File: config.mk
export PLATFORM = ihp-sg13g2
export DESIGN_NAME = alien_wave_ctrl
export DESIGN_NICKNAME = d
export VERILOG_FILES = /design/src/rtl/gatorga_pkg.sv /design/src/rtl/alien_wave_ctrl_hit_arbiter.sv /design/src/rtl/alien_wave_ctrl.sv
export SDC_FILE = /design/constraint.sdc
export NUM_CORES = 1
export LEC_CHECK = 0
export ABC_AREA = 1
export BUFFER_PORTS_ARGS = -buffer_cell sg13g2_buf_2
export CAP_MARGIN = 40
export CELL_PAD_IN_SITES_DETAIL_PLACEMENT = 1
export CELL_PAD_IN_SITES_GLOBAL_PLACEMENT = 1
export CORE_MARGIN = 24
export CORE_UTILIZATION = 35
export CTS_CLUSTER_SIZE = 6
export DETAILED_ROUTE_END_ITERATION = 8
export GPL_TIMING_DRIVEN = 0
export PLACE_DENSITY_LB_ADDON = 0.1
export SLEW_MARGIN = 10
export SYNTH_ARGS = -nofsm -noshare
export SYNTH_HDL_FRONTEND = slang
export SYNTH_SLANG_ARGS = --single-unit
File: constraint.sdc
create_clock -name pixel_clk -period 2.2 [get_ports pixel_clk]
set_clock_uncertainty 0.15 [all_clocks]
set_input_delay 0.22 -clock pixel_clk [delete_from_list [all_inputs] [get_ports pixel_clk]]
set_output_delay 0.22 -clock pixel_clk [all_outputs]
set_load 0.02 [all_outputs]
File: src/rtl/gatorga_pkg.sv
// Shared types and playfield geometry for the gatorga alien formation logic.
package gatorga_pkg;

  // Formation scheduler phases.
  typedef enum logic [2:0] {
    ST_IDLE       = 3'd0,
    ST_SPAWN      = 3'd1,
    ST_MARCH      = 3'd2,
    ST_DESCEND    = 3'd3,
    ST_WAVE_CLEAR = 3'd4,
    ST_GAME_OVER  = 3'd5
  } wave_state_t;

  // Playfield coordinates are 12-bit signed.
  typedef logic signed [11:0] coord_t;

  // Playfield geometry: the formation keeps a border margin on both sides
  // and loses once it reaches the player row.
  localparam int PF_BORDER    = 16;
  localparam int PF_WIDTH     = 416;
  localparam int PLAYER_ROW_Y = 400;

  localparam int FORMATION_X_MIN   = PF_BORDER;
  localparam int FORMATION_X_MAX   = PF_WIDTH - PF_BORDER;
  localparam int FORMATION_Y_LIMIT = PLAYER_ROW_Y;

  // Width of an alien slot index (up to 16 slots).
  localparam int HIT_IDX_W = 4;

  // 16-bit add that sticks at all-ones instead of wrapping.
  function automatic logic [15:0] sat_add16(input logic [15:0] a, input logic [15:0] b);
    logic [16:0] sum;
    sum = {1'b0, a} + {1'b0, b};
    return sum[16] ? 16'hFFFF : sum[15:0];
  endfunction

endpackage

File: src/rtl/alien_wave_ctrl_hit_arbiter.sv
// Lowest-index priority encoder choosing which alien a bullet kills.
module hit_arbiter
  import gatorga_pkg::*;
#(
  parameter int N = 8
) (
  input  logic [N-1:0]         req,
  output logic                 valid,
  output logic [HIT_IDX_W-1:0] index
);

  // Scan from the top down so the lowest set request wins last.
  always_comb begin
    valid = |req;
    index = {HIT_IDX_W{1'b0}};
    for (int i = N - 1; i >= 0; i--) begin
      index = req[i] ? HIT_IDX_W'(i) : index;
    end
  end

endmodule

File: src/rtl/alien_wave_ctrl.sv
// Alien formation scheduler: march/descend motion, per-alien alive mask,
// one-kill-per-shot hit arbitration, wave respawn and game-over detection.
module alien_wave_ctrl
  import gatorga_pkg::*;
#(
  parameter int N_ALIENS     = 8,
  parameter int X_START      = 100,
  parameter int Y_START      = 40,
  parameter int X_MIN        = FORMATION_X_MIN,
  parameter int X_MAX        = FORMATION_X_MAX,
  parameter int STEP_X       = 2,
  parameter int STEP_Y       = 8,
  parameter int Y_LIMIT      = FORMATION_Y_LIMIT,
  parameter int STEP_FRAMES  = 2,
  parameter int CLEAR_FRAMES = 60,
  parameter int POINTS       = 10
) (
  input  logic                 pixel_clk,
  input  logic                 rst,
  input  logic                 fsync,
  input  logic                 bullet_active,
  input  logic [N_ALIENS-1:0]  alien_hit,
  output logic [N_ALIENS-1:0]  alien_enable,
  output coord_t               formation_x,
  output coord_t               formation_y,
  output logic                 bullet_consume,
  output logic [HIT_IDX_W-1:0] hit_index,
  output logic [15:0]          score,
  output logic [7:0]           wave_num,
  output logic                 game_over
);

  localparam logic [N_ALIENS-1:0] ALL_ALIVE = {N_ALIENS{1'b1}};
  localparam logic [N_ALIENS-1:0] NO_ALIEN  = {N_ALIENS{1'b0}};
  localparam logic [N_ALIENS-1:0] ONE_ALIEN = N_ALIENS'(1'b1);

  localparam coord_t X_START_C = coord_t'(X_START);
  localparam coord_t Y_START_C = coord_t'(Y_START);
  localparam coord_t STEP_X_C  = coord_t'(STEP_X);

  // Bound checks run one bit wider so x +/- step can never wrap.
  localparam logic signed [12:0] STEP_X_W  = 13'(STEP_X);
  localparam logic signed [12:0] STEP_Y_W  = 13'(STEP_Y);
  localparam logic signed [12:0] X_MIN_W   = 13'(X_MIN);
  localparam logic signed [12:0] X_MAX_W   = 13'(X_MAX);
  localparam logic signed [12:0] Y_LIMIT_W = 13'(Y_LIMIT);

  localparam logic [15:0] STEP_LAST  = 16'(STEP_FRAMES - 1);
  localparam logic [15:0] CLEAR_LAST = 16'(CLEAR_FRAMES - 1);
  localparam logic [15:0] POINTS_C   = 16'(POINTS);

  wave_state_t state_r, state_s;

  logic [N_ALIENS-1:0]  enable_r, enable_s;
  coord_t               x_r, x_s;
  coord_t               y_r, y_s;
  logic                 dir_left_r, dir_left_s;
  logic [15:0]          cnt_r, cnt_s;
  logic [15:0]          score_r, score_s;
  logic [7:0]           wave_r, wave_s;
  logic [HIT_IDX_W-1:0] hit_index_r, hit_index_s;
  logic                 consume_r, consume_s;
  logic                 lockout_r, lockout_s;
  logic                 game_over_r, game_over_s;

  logic [N_ALIENS-1:0]  live_hits_s;
  logic                 hit_valid_s;
  logic [HIT_IDX_W-1:0] hit_idx_s;
  logic                 hunting_s;
  logic                 accept_s;
  logic [N_ALIENS-1:0]  kill_bit_s;
  logic [N_ALIENS-1:0]  mask_after_s;
  logic                 mask_empty_s;
  logic                 step_due_s;
  logic                 clear_due_s;
  logic signed [12:0]   x_wide_s;
  logic signed [12:0]   y_wide_s;
  logic signed [12:0]   y_desc_s;
  logic                 x_blocked_s;
  logic                 y_over_s;

  // Only aliens still alive can be hit.
  assign live_hits_s = alien_hit & enable_r;

  hit_arbiter #(
    .N (N_ALIENS)
  ) u_hit_arbiter (
    .req   (live_hits_s),
    .valid (hit_valid_s),
    .index (hit_idx_s)
  );

  assign hunting_s    = (state_r == ST_MARCH) || (state_r == ST_DESCEND);
  assign accept_s     = hunting_s && bullet_active && !lockout_r && hit_valid_s;
  assign kill_bit_s   = ONE_ALIEN << hit_idx_s;
  assign mask_after_s = accept_s ? (enable_r & ~kill_bit_s) : enable_r;
  assign mask_empty_s = (mask_after_s == NO_ALIEN);

  assign step_due_s  = fsync && (cnt_r == STEP_LAST);
  assign clear_due_s = fsync && (cnt_r == CLEAR_LAST);

  assign x_wide_s    = {x_r[11], x_r};
  assign y_wide_s    = {y_r[11], y_r};
  assign y_desc_s    = y_wide_s + STEP_Y_W;
  assign y_over_s    = (y_desc_s >= Y_LIMIT_W);
  assign x_blocked_s = dir_left_r ? ((x_wide_s - STEP_X_W) < X_MIN_W)
                                  : ((x_wide_s + STEP_X_W) > X_MAX_W);

  // State register.
  always_ff @(posedge pixel_clk) begin
    if (rst) begin
      state_r <= ST_IDLE;
    end else begin
      state_r <= state_s;
    end
  end

  // Next-state: game over beats wave clear, wave clear beats motion.
  always_comb begin
    state_s = state_r;
    case (state_r)
      ST_IDLE: begin
        state_s = fsync ? ST_SPAWN : ST_IDLE;
      end
      ST_SPAWN: begin
        state_s = ST_MARCH;
      end
      ST_MARCH: begin
        if (mask_empty_s) begin
          state_s = ST_WAVE_CLEAR;
        end else if (step_due_s && x_blocked_s) begin
          state_s = ST_DESCEND;
        end else begin
          state_s = ST_MARCH;
        end
      end
      ST_DESCEND: begin
        if (fsync && y_over_s) begin
          state_s = ST_GAME_OVER;
        end else if (mask_empty_s) begin
          state_s = ST_WAVE_CLEAR;
        end else if (fsync) begin
          state_s = ST_MARCH;
        end else begin
          state_s = ST_DESCEND;
        end
      end
      ST_WAVE_CLEAR: begin
        state_s = clear_due_s ? ST_SPAWN : ST_WAVE_CLEAR;
      end
      ST_GAME_OVER: begin
        state_s = ST_GAME_OVER;
      end
      default: begin
        state_s = ST_IDLE;
      end
    endcase
  end

  // Output/datapath next values: kill bookkeeping runs beside motion.
  always_comb begin
    enable_s    = enable_r;
    x_s         = x_r;
    y_s         = y_r;
    dir_left_s  = dir_left_r;
    cnt_s       = cnt_r;
    score_s     = score_r;
    wave_s      = wave_r;
    hit_index_s = hit_index_r;
    consume_s   = 1'b0;
    lockout_s   = bullet_active ? (lockout_r | accept_s) : 1'b0;

    if (accept_s) begin
      enable_s    = mask_after_s;
      consume_s   = 1'b1;
      hit_index_s = hit_idx_s;
      score_s     = sat_add16(score_r, POINTS_C);
    end else begin
      consume_s   = 1'b0;
    end

    case (state_r)
      ST_SPAWN: begin
        enable_s   = ALL_ALIVE;
        x_s        = X_START_C;
        y_s        = Y_START_C;
        dir_left_s = 1'b0;
        cnt_s      = 16'd0;
        wave_s     = wave_r + 8'd1;
      end
      ST_MARCH: begin
        if (step_due_s) begin
          cnt_s = 16'd0;
          if (x_blocked_s) begin
            x_s = x_r;
          end else begin
            x_s = dir_left_r ? (x_r - STEP_X_C) : (x_r + STEP_X_C);
          end
        end else if (fsync) begin
          cnt_s = cnt_r + 16'd1;
        end else begin
          cnt_s = cnt_r;
        end
      end
      ST_DESCEND: begin
        if (fsync) begin
          y_s        = y_desc_s[11:0];
          dir_left_s = ~dir_left_r;
        end else begin
          y_s        = y_r;
        end
      end
      ST_WAVE_CLEAR: begin
        cnt_s = fsync ? (cnt_r + 16'd1) : cnt_r;
      end
      default: begin
        cnt_s = cnt_r;
      end
    endcase

    // The clear countdown always starts from zero.
    if ((state_s == ST_WAVE_CLEAR) && (state_r != ST_WAVE_CLEAR)) begin
      cnt_s = 16'd0;
    end else begin
      cnt_s = cnt_s;
    end

    game_over_s = (state_s == ST_GAME_OVER) ? 1'b1 : game_over_r;
  end

  // Datapath registers.
  always_ff @(posedge pixel_clk) begin
    if (rst) begin
      enable_r    <= NO_ALIEN;
      x_r         <= X_START_C;
      y_r         <= Y_START_C;
      dir_left_r  <= 1'b0;
      cnt_r       <= 16'd0;
      score_r     <= 16'd0;
      wave_r      <= 8'd0;
      hit_index_r <= {HIT_IDX_W{1'b0}};
      consume_r   <= 1'b0;
      lockout_r   <= 1'b0;
      game_over_r <= 1'b0;
    end else begin
      enable_r    <= enable_s;
      x_r         <= x_s;
      y_r         <= y_s;
      dir_left_r  <= dir_left_s;
      cnt_r       <= cnt_s;
      score_r     <= score_s;
      wave_r      <= wave_s;
      hit_index_r <= hit_index_s;
      consume_r   <= consume_s;
      lockout_r   <= lockout_s;
      game_over_r <= game_over_s;
    end
  end

  assign alien_enable   = enable_r;
  assign formation_x    = x_r;
  assign formation_y    = y_r;
  assign bullet_consume = consume_r;
  assign hit_index      = hit_index_r;
  assign score          = score_r;
  assign wave_num       = wave_r;
  assign game_over      = game_over_r;

endmodule

==> impl_metrics.tcl, run 1 <==
set metrics [dict create \
    status "finished, violations left" \
    violations "fanout limit" \
    via_per_inst 5.362 \
    power_leakage_nw 775.3 \
    syn_to_final_growth_pct 25.76 \
    finalCritPeriodShare_pct 91.39 \
    wl_um 18930 \
    syn-cell-area_mm2 0.008326 \
    slew_headroom_pct 87.42 \
    ys_top_cells_by_area "dfrbpq_1, nand2_1, a21oi_1" \
    reg2regPathDepth 14 \
    clk_path_buf_depth 2 \
    min_path_cells 4 \
    fp.dieArea_mm2 0.04090 \
    via_count 4204 \
    initial_core_util_pct 35.74 \
    cts.clk_slew.worst_paths_ps 30 \
    drtAntennaViolNets 0 \
    reg2reg_slack_ps 190 \
    cts_root_buffer "buf_8" \
    critPathRequiredTime_ps 2220 \
    mostFrequentLayoutCell "nand2_1" \
    grt_max_degree 17 \
    worst_slew_pin_slew_ps 315.5 \
    synthesis.instances 595 \
    synth_top_area_share_pct 45.90 \
    finalMaxSlewViolations 0 \
    cp_cell_sequence "nand3_1 -> nor2b_2 -> and2_2 -> nand2_1 -> xnor2_1 -> nor3_2 -> nor2b_2 -> nor3_2 -> nor2b_2 -> nand3_1 -> nor2_2 -> buf_8 -> buf_4 -> nor3_2" \
    crit_arrival_ps 2030 \
    gp_congestion 0.5322 \
    layout-drive-gt1-share_pct 16.96 \
    reg2reg_to "cnt_r[15]$_SDFFE_PP0P_" \
    wl_per_cell_um 24.14 \
    drc 0 \
    fin_nets 796 \
    synth_area_leader_cell "dfrbpq_1" \
    hp-start "fsync" \
    whs_endpoint "formation_y[3]$_SDFFE_PP1P_" \
    cts_tree "done" \
    design_area_mm2 0.01047 \
    reg2reg_from "formation_y[3]$_SDFFE_PP1P_" \
    finalHoldViolCount 0 \
    worst-path-max-fanout 8 \
    layout_common_cells "nand2_1, dfrbpq_1, tiehi" \
    cp_slowest_cell "dfrbpq_1" \
    postPlaceCellArea_mm2 0.009667 \
    grt_use_total_pct 6.379 \
    synth_area_per_cell_um2 13.99 \
    dp_hpwl_um 15360 \
    clock_latency_ps 300 \
    yosysWarnings 1 \
    ys_ff_latch 78 \
    num_io_pins 74 \
    cp-end-kind "flip-flop" \
    rsz0062_at_grt "no" \
    overflow 0 \
    fp.dieH_um 202.2 \
    rows 40 \
    place_inst 763 \
    maxCapViolations 0 \
    port_buffers 67 \
    fmax_ghz 0.4973 \
    cellPowerDensity_mw_per_mm2 369.5 \
    first_global_vias 4555 \
    yosys_most_used_dff "dfrbpq_1" \
    start_kind "flip-flop" \
    tap_cells 0 \
    core_mm2 0.02330 \
    first_pass_iters 4 \
    dieWidth_um 202.2 \
    worstSetupPathType "reg2reg" \
    antenna_found_initial 0 \
    yosysSeqAreaShare_pct 45.90 \
    drv_fanout 1 \
    cts_buffers 17 \
    stdcell_count 784 \
    grt_pass1_wl_um 30300 \
    num_antenna_cells 0 \
    drtIter0Drc 160 \
    setup_viol 0 \
    hp-class "in2reg" \
    htreeDepth 4 \
    netlist-cell-type-count 31 \
    fin_crit_ps 2011 \
    cpPeakStageDelay_ps 240 \
    clock_sinks 78 \
    peakVddDrop_v 0.003778 \
]
[layout make-up]
cell class              instances  area, um2
tie cells                      83      602.4
plain buffers                  25      197.8
inverters                      75      424.6
repair buffers                 89      785.6
flip-flops and latches         78       3821
clock inverters                 2      10.89
multi-input cells             415       3879
clock buffers                  17      749.3
fillers                      1700      12830
[stage by stage]
step / power [mW] / utilization (%) / setup TNS (ps) / worst slack (ps) / hold WS, ps
after global routing: 4.012 / 44.95 / 0 / 11.18 / 67.30
after detailed placement: 2.324 / 41.50 / -1185 / -154.8 / 137.0
after floorplan: 2.202 / - / 0 / 396.3 / 145.1
after global placement: 2.301 / 40.87 / 0 / 141.6 / 131.3
after CTS: 3.906 / 44.87 / 0 / 97.80 / 47.15
final: 3.869 / 44.95 / 0 / 189.3 / 67.38
[report_power, final]
part | switching (mW) | internal [mW] | total [mW]
clock | 0.467 | 1.09 | 1.56
combinational | 0.229 | 0.102 | 0.331
sequential | 0.0225 | 1.96 | 1.98
total | 0.718 | 3.15 | 3.87
[layer usage]
layer	global-route usage (%)	vias up	wire (um)
Metal2	16.41	1877	10590
Metal4	0	0	240
Metal5	0	-	0
Metal1	-	2287	-
Metal3	9.823	40	8096
[worst max-delay path by stage]
| stage | startpoint | end | slack (ps) | depth (start not counted) |
|---|---|---|---|---|
| 2_1_floorplan | formation_y[3]$_SDFFE_PP1P_ | cnt_r[10]$_SDFFE_PP0P_ | 400 | 13 |
| 6_report | formation_y[3]$_SDFFE_PP1P_ | cnt_r[15]$_SDFFE_PP0P_ | 190 | 14 |
| 3_5_place_dp | alien_hit[4] | cnt_r[15]$_SDFFE_PP0P_ | -150 | 18 |
| 3_3_place_gp | alien_hit[5] | cnt_r[2]$_SDFFE_PP0P_ | 140 | 17 |
| 5_1_grt | formation_y[3]$_SDFFE_PP1P_ | cnt_r[15]$_SDFFE_PP0P_ | 10 | 14 |
| 4_1_cts | state_r[1]$_SDFF_PP0_ | cnt_r[15]$_SDFFE_PP0P_ | 100 | 19 |
[repair_timing]
action                     CTS  global route
resized for setup            1             5
gates cloned                 0             0
setup endpoints to repair    8            22
hold buffers                 1             0
setup buffers                1             0
pin swaps                    1             0
hold endpoints to repair     1             0
[flip-flops by register name (all words and copies together) (netlist names)]
name,cells
bullet_consume,1
lockout_r,1
state_r,3
dir_left_r,1
score,16
cnt_r,16
alien_enable,8
formation_x,11
game_over,1
formation_y,9
wave_num,8
hit_index,3
[worst max-delay path: cells and delay by family (launching register included)]
kind,cells,cell delay [ps]
AND/OR/NAND/NOR,11,1100
flip-flops,1,240
buffers and inverters,2,230
XOR/XNOR,1,140
[synth_stat cells, types with 8 or more instances]
cell	n
nand2_1	101
dfrbpq_1	78
inv_1	66
a21oi_1	60
nor2_1	59
nor3_1	26
o21ai_1	25
buf_1	24
nand3_1	21
xnor2_1	20
a22oi_1	14
nor2b_1	13
nor3_2	13
nand2b_1	12
inv_2	9
nand4_1	8
nor2_2	8
xor2_1	8
[cell families (layout without fill, tap and decap cells)]
logic type / Yosys count / count (layout) / synth area share [%]
AOI/OAI and AO/OA: 104 / 104 / 11.89
xor gates and xnor gates: 28 / 28 / 4.882
buffers and inverters: 100 / 208 / 7.475
DFF: 78 / 78 / 45.90
other: 2 / 83 / 0.1743
and+or+nand+nor: 283 / 283 / 29.68
Note: power is estimated with default switching activity, not from simulation.
==> run 2: changes to the inputs <==
--- a/config.mk
+++ b/config.mk
@@ -15,6 +15,7 @@
 export CTS_CLUSTER_SIZE = 6
 export DETAILED_ROUTE_END_ITERATION = 8
 export GPL_TIMING_DRIVEN = 0
+export MAX_ROUTING_LAYER = Metal4
 export PLACE_DENSITY_LB_ADDON = 0.1
 export SLEW_MARGIN = 10
 export SYNTH_ARGS = -nofsm -noshare
==> impl_metrics.tcl, run 2 (synthesis results as in run 1) <==
set metrics [dict create \
    grt_use_total_pct 8.818 \
    wl_per_cell_um 24.13 \
    reg2reg_to "cnt_r[15]$_SDFFE_PP0P_" \
    core_mm2 0.02330 \
    whs_endpoint "formation_y[3]$_SDFFE_PP1P_" \
    peakVddDrop_v 0.003754 \
    grt_pass1_wl_um 30320 \
    postPlaceCellArea_mm2 0.009667 \
    dieWidth_um 202.2 \
    p_sw_share_pct 18.53 \
    drc 0 \
    syn_to_final_growth_pct 25.71 \
    num_antenna_cells 0 \
    initial_core_util_pct 35.74 \
    finalCritPeriodShare_pct 91.64 \
    cts_root_buffer "buf_8" \
    finalMaxSlewViolations 0 \
    worst-path-max-fanout 8 \
    reg2regPathDepth 14 \
    tns_ps 0 \
    rows 40 \
    fp.dieH_um 202.2 \
    p_total_mw 3.867 \
    via_per_inst 5.378 \
    seq_power_share_pct 51.2 \
    worst_slew_pin_slew_ps 325.0 \
    htreeDepth 4 \
    slew_headroom_pct 87.04 \
    hold_ws_ps 70.04 \
    worstSetupPathType "reg2reg" \
    fillCellCount 1700 \
    multiInputGateArea_mm2 0.003876 \
    final_util_pct 44.93 \
    setup_viol 0 \
    gp_congestion 0.6604 \
    violations "fanout limit" \
    cpPeakStageDelay_ps 240 \
    grt_max_degree 17 \
    reg2reg_from "formation_y[3]$_SDFFE_PP1P_" \
    p_clk_share_pct 40.2 \
    drtIter0Drc 169 \
    drv_fanout 1 \
    clk_path_buf_depth 2 \
    fin_nets 796 \
    design_area_mm2 0.01047 \
    start_kind "flip-flop" \
    first_pass_iters 4 \
    cellPowerDensity_mw_per_mm2 369.4 \
    reg2reg_slack_ps 180 \
    cp-end-kind "flip-flop" \
    hp-start "fsync" \
    crit_arrival_ps 2030 \
    power_leakage_nw 775.6 \
    cts_buffers 17 \
    crit_start "formation_y[3]$_SDFFE_PP1P_" \
    critPathRequiredTime_ps 2220 \
    first_global_vias 4602 \
    p_comb_share_pct 8.5 \
    internal-power_mw 3.150 \
    fp.dieArea_mm2 0.04090 \
    maxCapViolations 0 \
    clock_sinks 78 \
    overflow 0 \
    cts_tree "done" \
    drtAntennaViolNets 0 \
    tap_cells 0 \
    port_buffers 67 \
    dp_hpwl_um 15360 \
    layout-drive-gt1-share_pct 16.84 \
    wl_um 18920 \
    cp_cell_sequence "nand3_1 -> nor2b_2 -> and2_2 -> nand2_1 -> xnor2_1 -> nor3_2 -> nor2b_2 -> nor3_2 -> nor2b_2 -> nand3_1 -> nor2_2 -> buf_8 -> buf_4 -> nor3_2" \
    cts.clk_slew.worst_paths_ps 30 \
    regArea_mm2 0.003821 \
    finalHoldViolCount 0 \
    clock_latency_ps 300 \
    hp-class "in2reg" \
    fmax_ghz 0.4960 \
    status "finished, violations left" \
    via_count 4216 \
    cp_slowest_cell "dfrbpq_1" \
    power.switching_uw 716.4 \
    mostFrequentLayoutCell "nand2_1" \
    num_io_pins 74 \
    layout_common_cells "nand2_1, dfrbpq_1, tiehi" \
    antenna_found_initial 0 \
    fin_crit_ps 2016 \
    min_path_cells 4 \
]
-- run 2: power groups by stage --
| stage | Clock [mW] | Sequential, mW | Combinational (mW) |
|---|---|---|---|
| after floorplan | 0 | 2.01 | 0.195 |
| after global placement | 0 | 2.00 | 0.304 |
| after detailed placement | 0 | 2.00 | 0.326 |
| after CTS | 1.59 | 1.98 | 0.330 |
| after global routing | 1.65 | 1.98 | 0.374 |
| final | 1.56 | 1.98 | 0.331 |
-- run 2: cell type report --
| class | instances | share of cell area, % |
|---|---|---|
| timing repair buffer | 89 | 7.506 |
| clock buffer | 17 | 7.159 |
| inverter | 75 | 4.056 |
| clock inverter | 2 | 0.1040 |
| sequential | 78 | 36.51 |
| buffer | 25 | 1.889 |
| multi-input combinational | 415 | 37.03 |
| tie | 83 | 5.755 |
-- run 2: worst max-delay path by stage --
stage	to
floorplan	cnt_r[10]$_SDFFE_PP0P_
global placement	cnt_r[2]$_SDFFE_PP0P_
detailed placement	cnt_r[15]$_SDFFE_PP0P_
CTS	cnt_r[15]$_SDFFE_PP0P_
global route	cnt_r[2]$_SDFFE_PP0P_
finish	cnt_r[15]$_SDFFE_PP0P_
-- run 2: what timing repair did --
action / in CTS / in global routing
hold endpoints to repair: 1 / 0
gates resized for setup: 1 / 4
setup buffers: 1 / 0
pin swaps: 1 / 0
endpoints found under the setup margin: 8 / 19
hold buffers: 1 / 0
-- run 2: routing by layer --
metal	GRT usage (%)	vias to the layer above	wire [um]
Metal3	9.865	50	8082
Metal1	-	2288	-
Metal5	-	-	0
Metal2	16.29	1878	10580
Metal4	0	0	256
-- run 2: critical path: cells and delay by family, from the launching register on --
kind,cells,cell delay (ps)
xor+xnor,1,140
buf+inv,2,230
flops,1,240
simple gates,11,1110
-- run 2: through the flow --
step	worst slack [ps]	instances
after floorplan	396.3	676
after global placement	141.6	743
after detailed placement	-154.8	763
after CTS	97.80	784
after global routing	-2.044	784
final	183.9	784
==> run 3: changes to the inputs <==
--- a/config.mk
+++ b/config.mk
@@ -8,7 +8,7 @@
 export ABC_AREA = 1
 export BUFFER_PORTS_ARGS = -buffer_cell sg13g2_buf_2
 export CAP_MARGIN = 40
-export CELL_PAD_IN_SITES_DETAIL_PLACEMENT = 1
+export CELL_PAD_IN_SITES_DETAIL_PLACEMENT = 0
 export CELL_PAD_IN_SITES_GLOBAL_PLACEMENT = 1
 export CORE_MARGIN = 24
 export CORE_UTILIZATION = 35
==> impl_metrics.tcl, run 3 (synthesis results as in run 1) <==
set metrics [dict create \
    num_antenna_cells 0 \
    drc 0 \
    port_buffers 67 \
    cts_buffers 17 \
    critPathBufInv 7 \
    cts_root_buffer "buf_8" \
    p_comb_share_pct 8.3 \
    whs_endpoint "formation_y[3]$_SDFFE_PP1P_" \
    via_count 4137 \
    first_global_vias 4288 \
    num_io_pins 74 \
    status "finished, violations left" \
    start_kind "primary input" \
    worst_slew_pin_slew_ps 302.6 \
    wl_per_cell_um 22.06 \
    grt_use_total_pct 7.963 \
    hp-start "fsync" \
    fp.dieH_um 202.2 \
    cp-end-kind "flip-flop" \
    worst-path-max-fanout 8 \
    crit_arrival_ps 2070 \
    highest_layer "Metal4" \
    power.switching_uw 705.9 \
    violations "fanout limit" \
    dieWidth_um 202.2 \
    min_path_cells 4 \
    clock_latency_ps 300 \
    wl_um 17320 \
    finalMaxSlewViolations 0 \
    cp_slowest_cell "dlygate4sd3_1" \
    tap_cells 0 \
    hold_ws_ps 67.74 \
    core_mm2 0.02330 \
    cts_tree "done" \
    layout_common_cells "nand2_1, dfrbpq_1, tiehi" \
    wl_metal2_um 9457 \
    gp_congestion 0.6604 \
    drtAntennaViolNets 0 \
    cp_cell_sequence "dlygate4sd3_1 -> buf_2 -> inv_1 -> nor3_2 -> inv_1 -> nor2_1 -> inv_2 -> nor2_1 -> nor2_1 -> nor2_1 -> nand2_1 -> nor2_2 -> nand2_1 -> nand2_2 -> nand3_1 -> nor2_2 -> buf_8 -> buf_4 -> nor3_2" \
    fp.dieArea_mm2 0.04090 \
    layout-drive-gt1-share_pct 16.56 \
    fin_crit_ps 2049 \
    mostFrequentLayoutCell "nand2_1" \
    dp_hpwl_um 14120 \
    clk_path_buf_depth 2 \
    clock_sinks 78 \
    slew_headroom_pct 87.93 \
    overflow 0 \
    reg2reg_from "state_r[1]$_SDFF_PP0_" \
    hp-class "in2reg" \
    syn_to_final_growth_pct 25.74 \
    setup_viol 0 \
    drtIter0Drc 147 \
    grt_max_degree 17 \
    cellPowerDensity_mw_per_mm2 368.3 \
    rsz0062_at_grt "no" \
    finalHoldViolCount 0 \
    internal-power_mw 3.149 \
    fmax_ghz 0.4881 \
    p_sw_share_pct 18.31 \
    antenna_found_initial 0 \
    tns_ps 0 \
    critPathRequiredTime_ps 2220 \
    via_per_inst 5.270 \
    htreeDepth 4 \
    reg2reg_to "cnt_r[2]$_SDFFE_PP0P_" \
    first_pass_iters 4 \
    reg2reg_slack_ps 180 \
    drv_fanout 1 \
    seq_power_share_pct 51.3 \
    reg2regPathDepth 19 \
    p_clk_share_pct 40.4 \
    worstSetupPathType "in2reg" \
    metal3_length_um 7661 \
    initial_core_util_pct 35.74 \
    fin_nets 797 \
    rows 40 \
    cts.clk_slew.worst_paths_ps 30 \
    grt_pass1_wl_um 27190 \
    power_leakage_nw 840.4 \
    route.metal4.wl_um 196 \
    finalCritPeriodShare_pct 93.12 \
    cp_common_cell "nor2_1" \
    path_delay_family "simple AND/OR/NAND/NOR gates" \
    peakVddDrop_v 0.004581 \
    cpPeakStageDelay_ps 350 \
    maxCapViolations 0 \
]
==> run 3: cell types whose count changed in the layout (fill, tap and decap cells not counted), sizes merged <==
cell,before,now
buf,130,131
==> run 3: through the flow <==
step | util, % | total power [mW] | worst slack [ps] | cells | instance area [um2]
6_report | 44.94 | 3.856 | 151.3 | 785 | 10470
5_1_grt | 44.94 | 3.989 | 28.84 | 785 | 10470
4_1_cts | 44.84 | 3.894 | 6.535 | 783 | 10450
3_5_place_dp | 41.50 | 2.317 | -108.8 | 763 | 9667
3_3_place_gp | 40.87 | 2.301 | 141.6 | 743 | 9522
2_1_floorplan | - | 2.202 | 396.3 | 676 | 8914
==> run 3: worst max-delay path by stage <==
stage	startpoint	endpoint	slack, ps	cells past startpoint
6_report	bullet_active	cnt_r[2]$_SDFFE_PP0P_	150	19
3_3_place_gp	alien_hit[5]	cnt_r[2]$_SDFFE_PP0P_	140	17
3_5_place_dp	alien_hit[4]	cnt_r[2]$_SDFFE_PP0P_	-110	18
4_1_cts	bullet_active	cnt_r[2]$_SDFFE_PP0P_	7	19
2_1_floorplan	formation_y[3]$_SDFFE_PP1P_	cnt_r[10]$_SDFFE_PP0P_	400	13
5_1_grt	state_r[1]$_SDFF_PP0_	cnt_r[2]$_SDFFE_PP0P_	30	19
==> run 3: power by group through the flow <==
| stage | Sequential, mW | Combinational, mW | Clock, mW |
|---|---|---|---|
| after floorplan | 2.01 | 0.195 | 0 |
| after global placement | 2.00 | 0.304 | 0 |
| after detailed placement | 2.00 | 0.320 | 0 |
| after CTS | 1.98 | 0.323 | 1.59 |
| after global routing | 1.98 | 0.363 | 1.64 |
| final | 1.98 | 0.320 | 1.56 |
==> run 3: repair_timing <==
action                                 CTS  global route
setup buffers                            0             2
resized for setup                        1             2
cloned                                   0             0
endpoints found under the hold margin    1             0
pin swaps                                0             2
setup endpoints to repair                8             9
hold buffers                             1             0
==> run 3: final cells by class <==
class	instances	area, um2
Fill cell	1478	12830
Multi-Input combinational cell	415	3872
Sequential cell	78	3821
Timing Repair Buffer	90	791.1
Clock buffer	17	749.3
Tie cell	83	602.4
Inverter	75	424.6
Buffer	25	197.8
Clock inverter	2	10.89
==> run 3: tightest hold or removal path: stages <==
cell and delay (ps):
buf_2 80, nand2_1 50, a21oi_1 60, o21ai_1 40
==> run 3: metal layers <==
metal	global-route usage (%)	vias up
Metal5	-	-
Metal1	-	2298
Metal2	14.03	1799
Metal3	9.442	40
Metal4	0	0
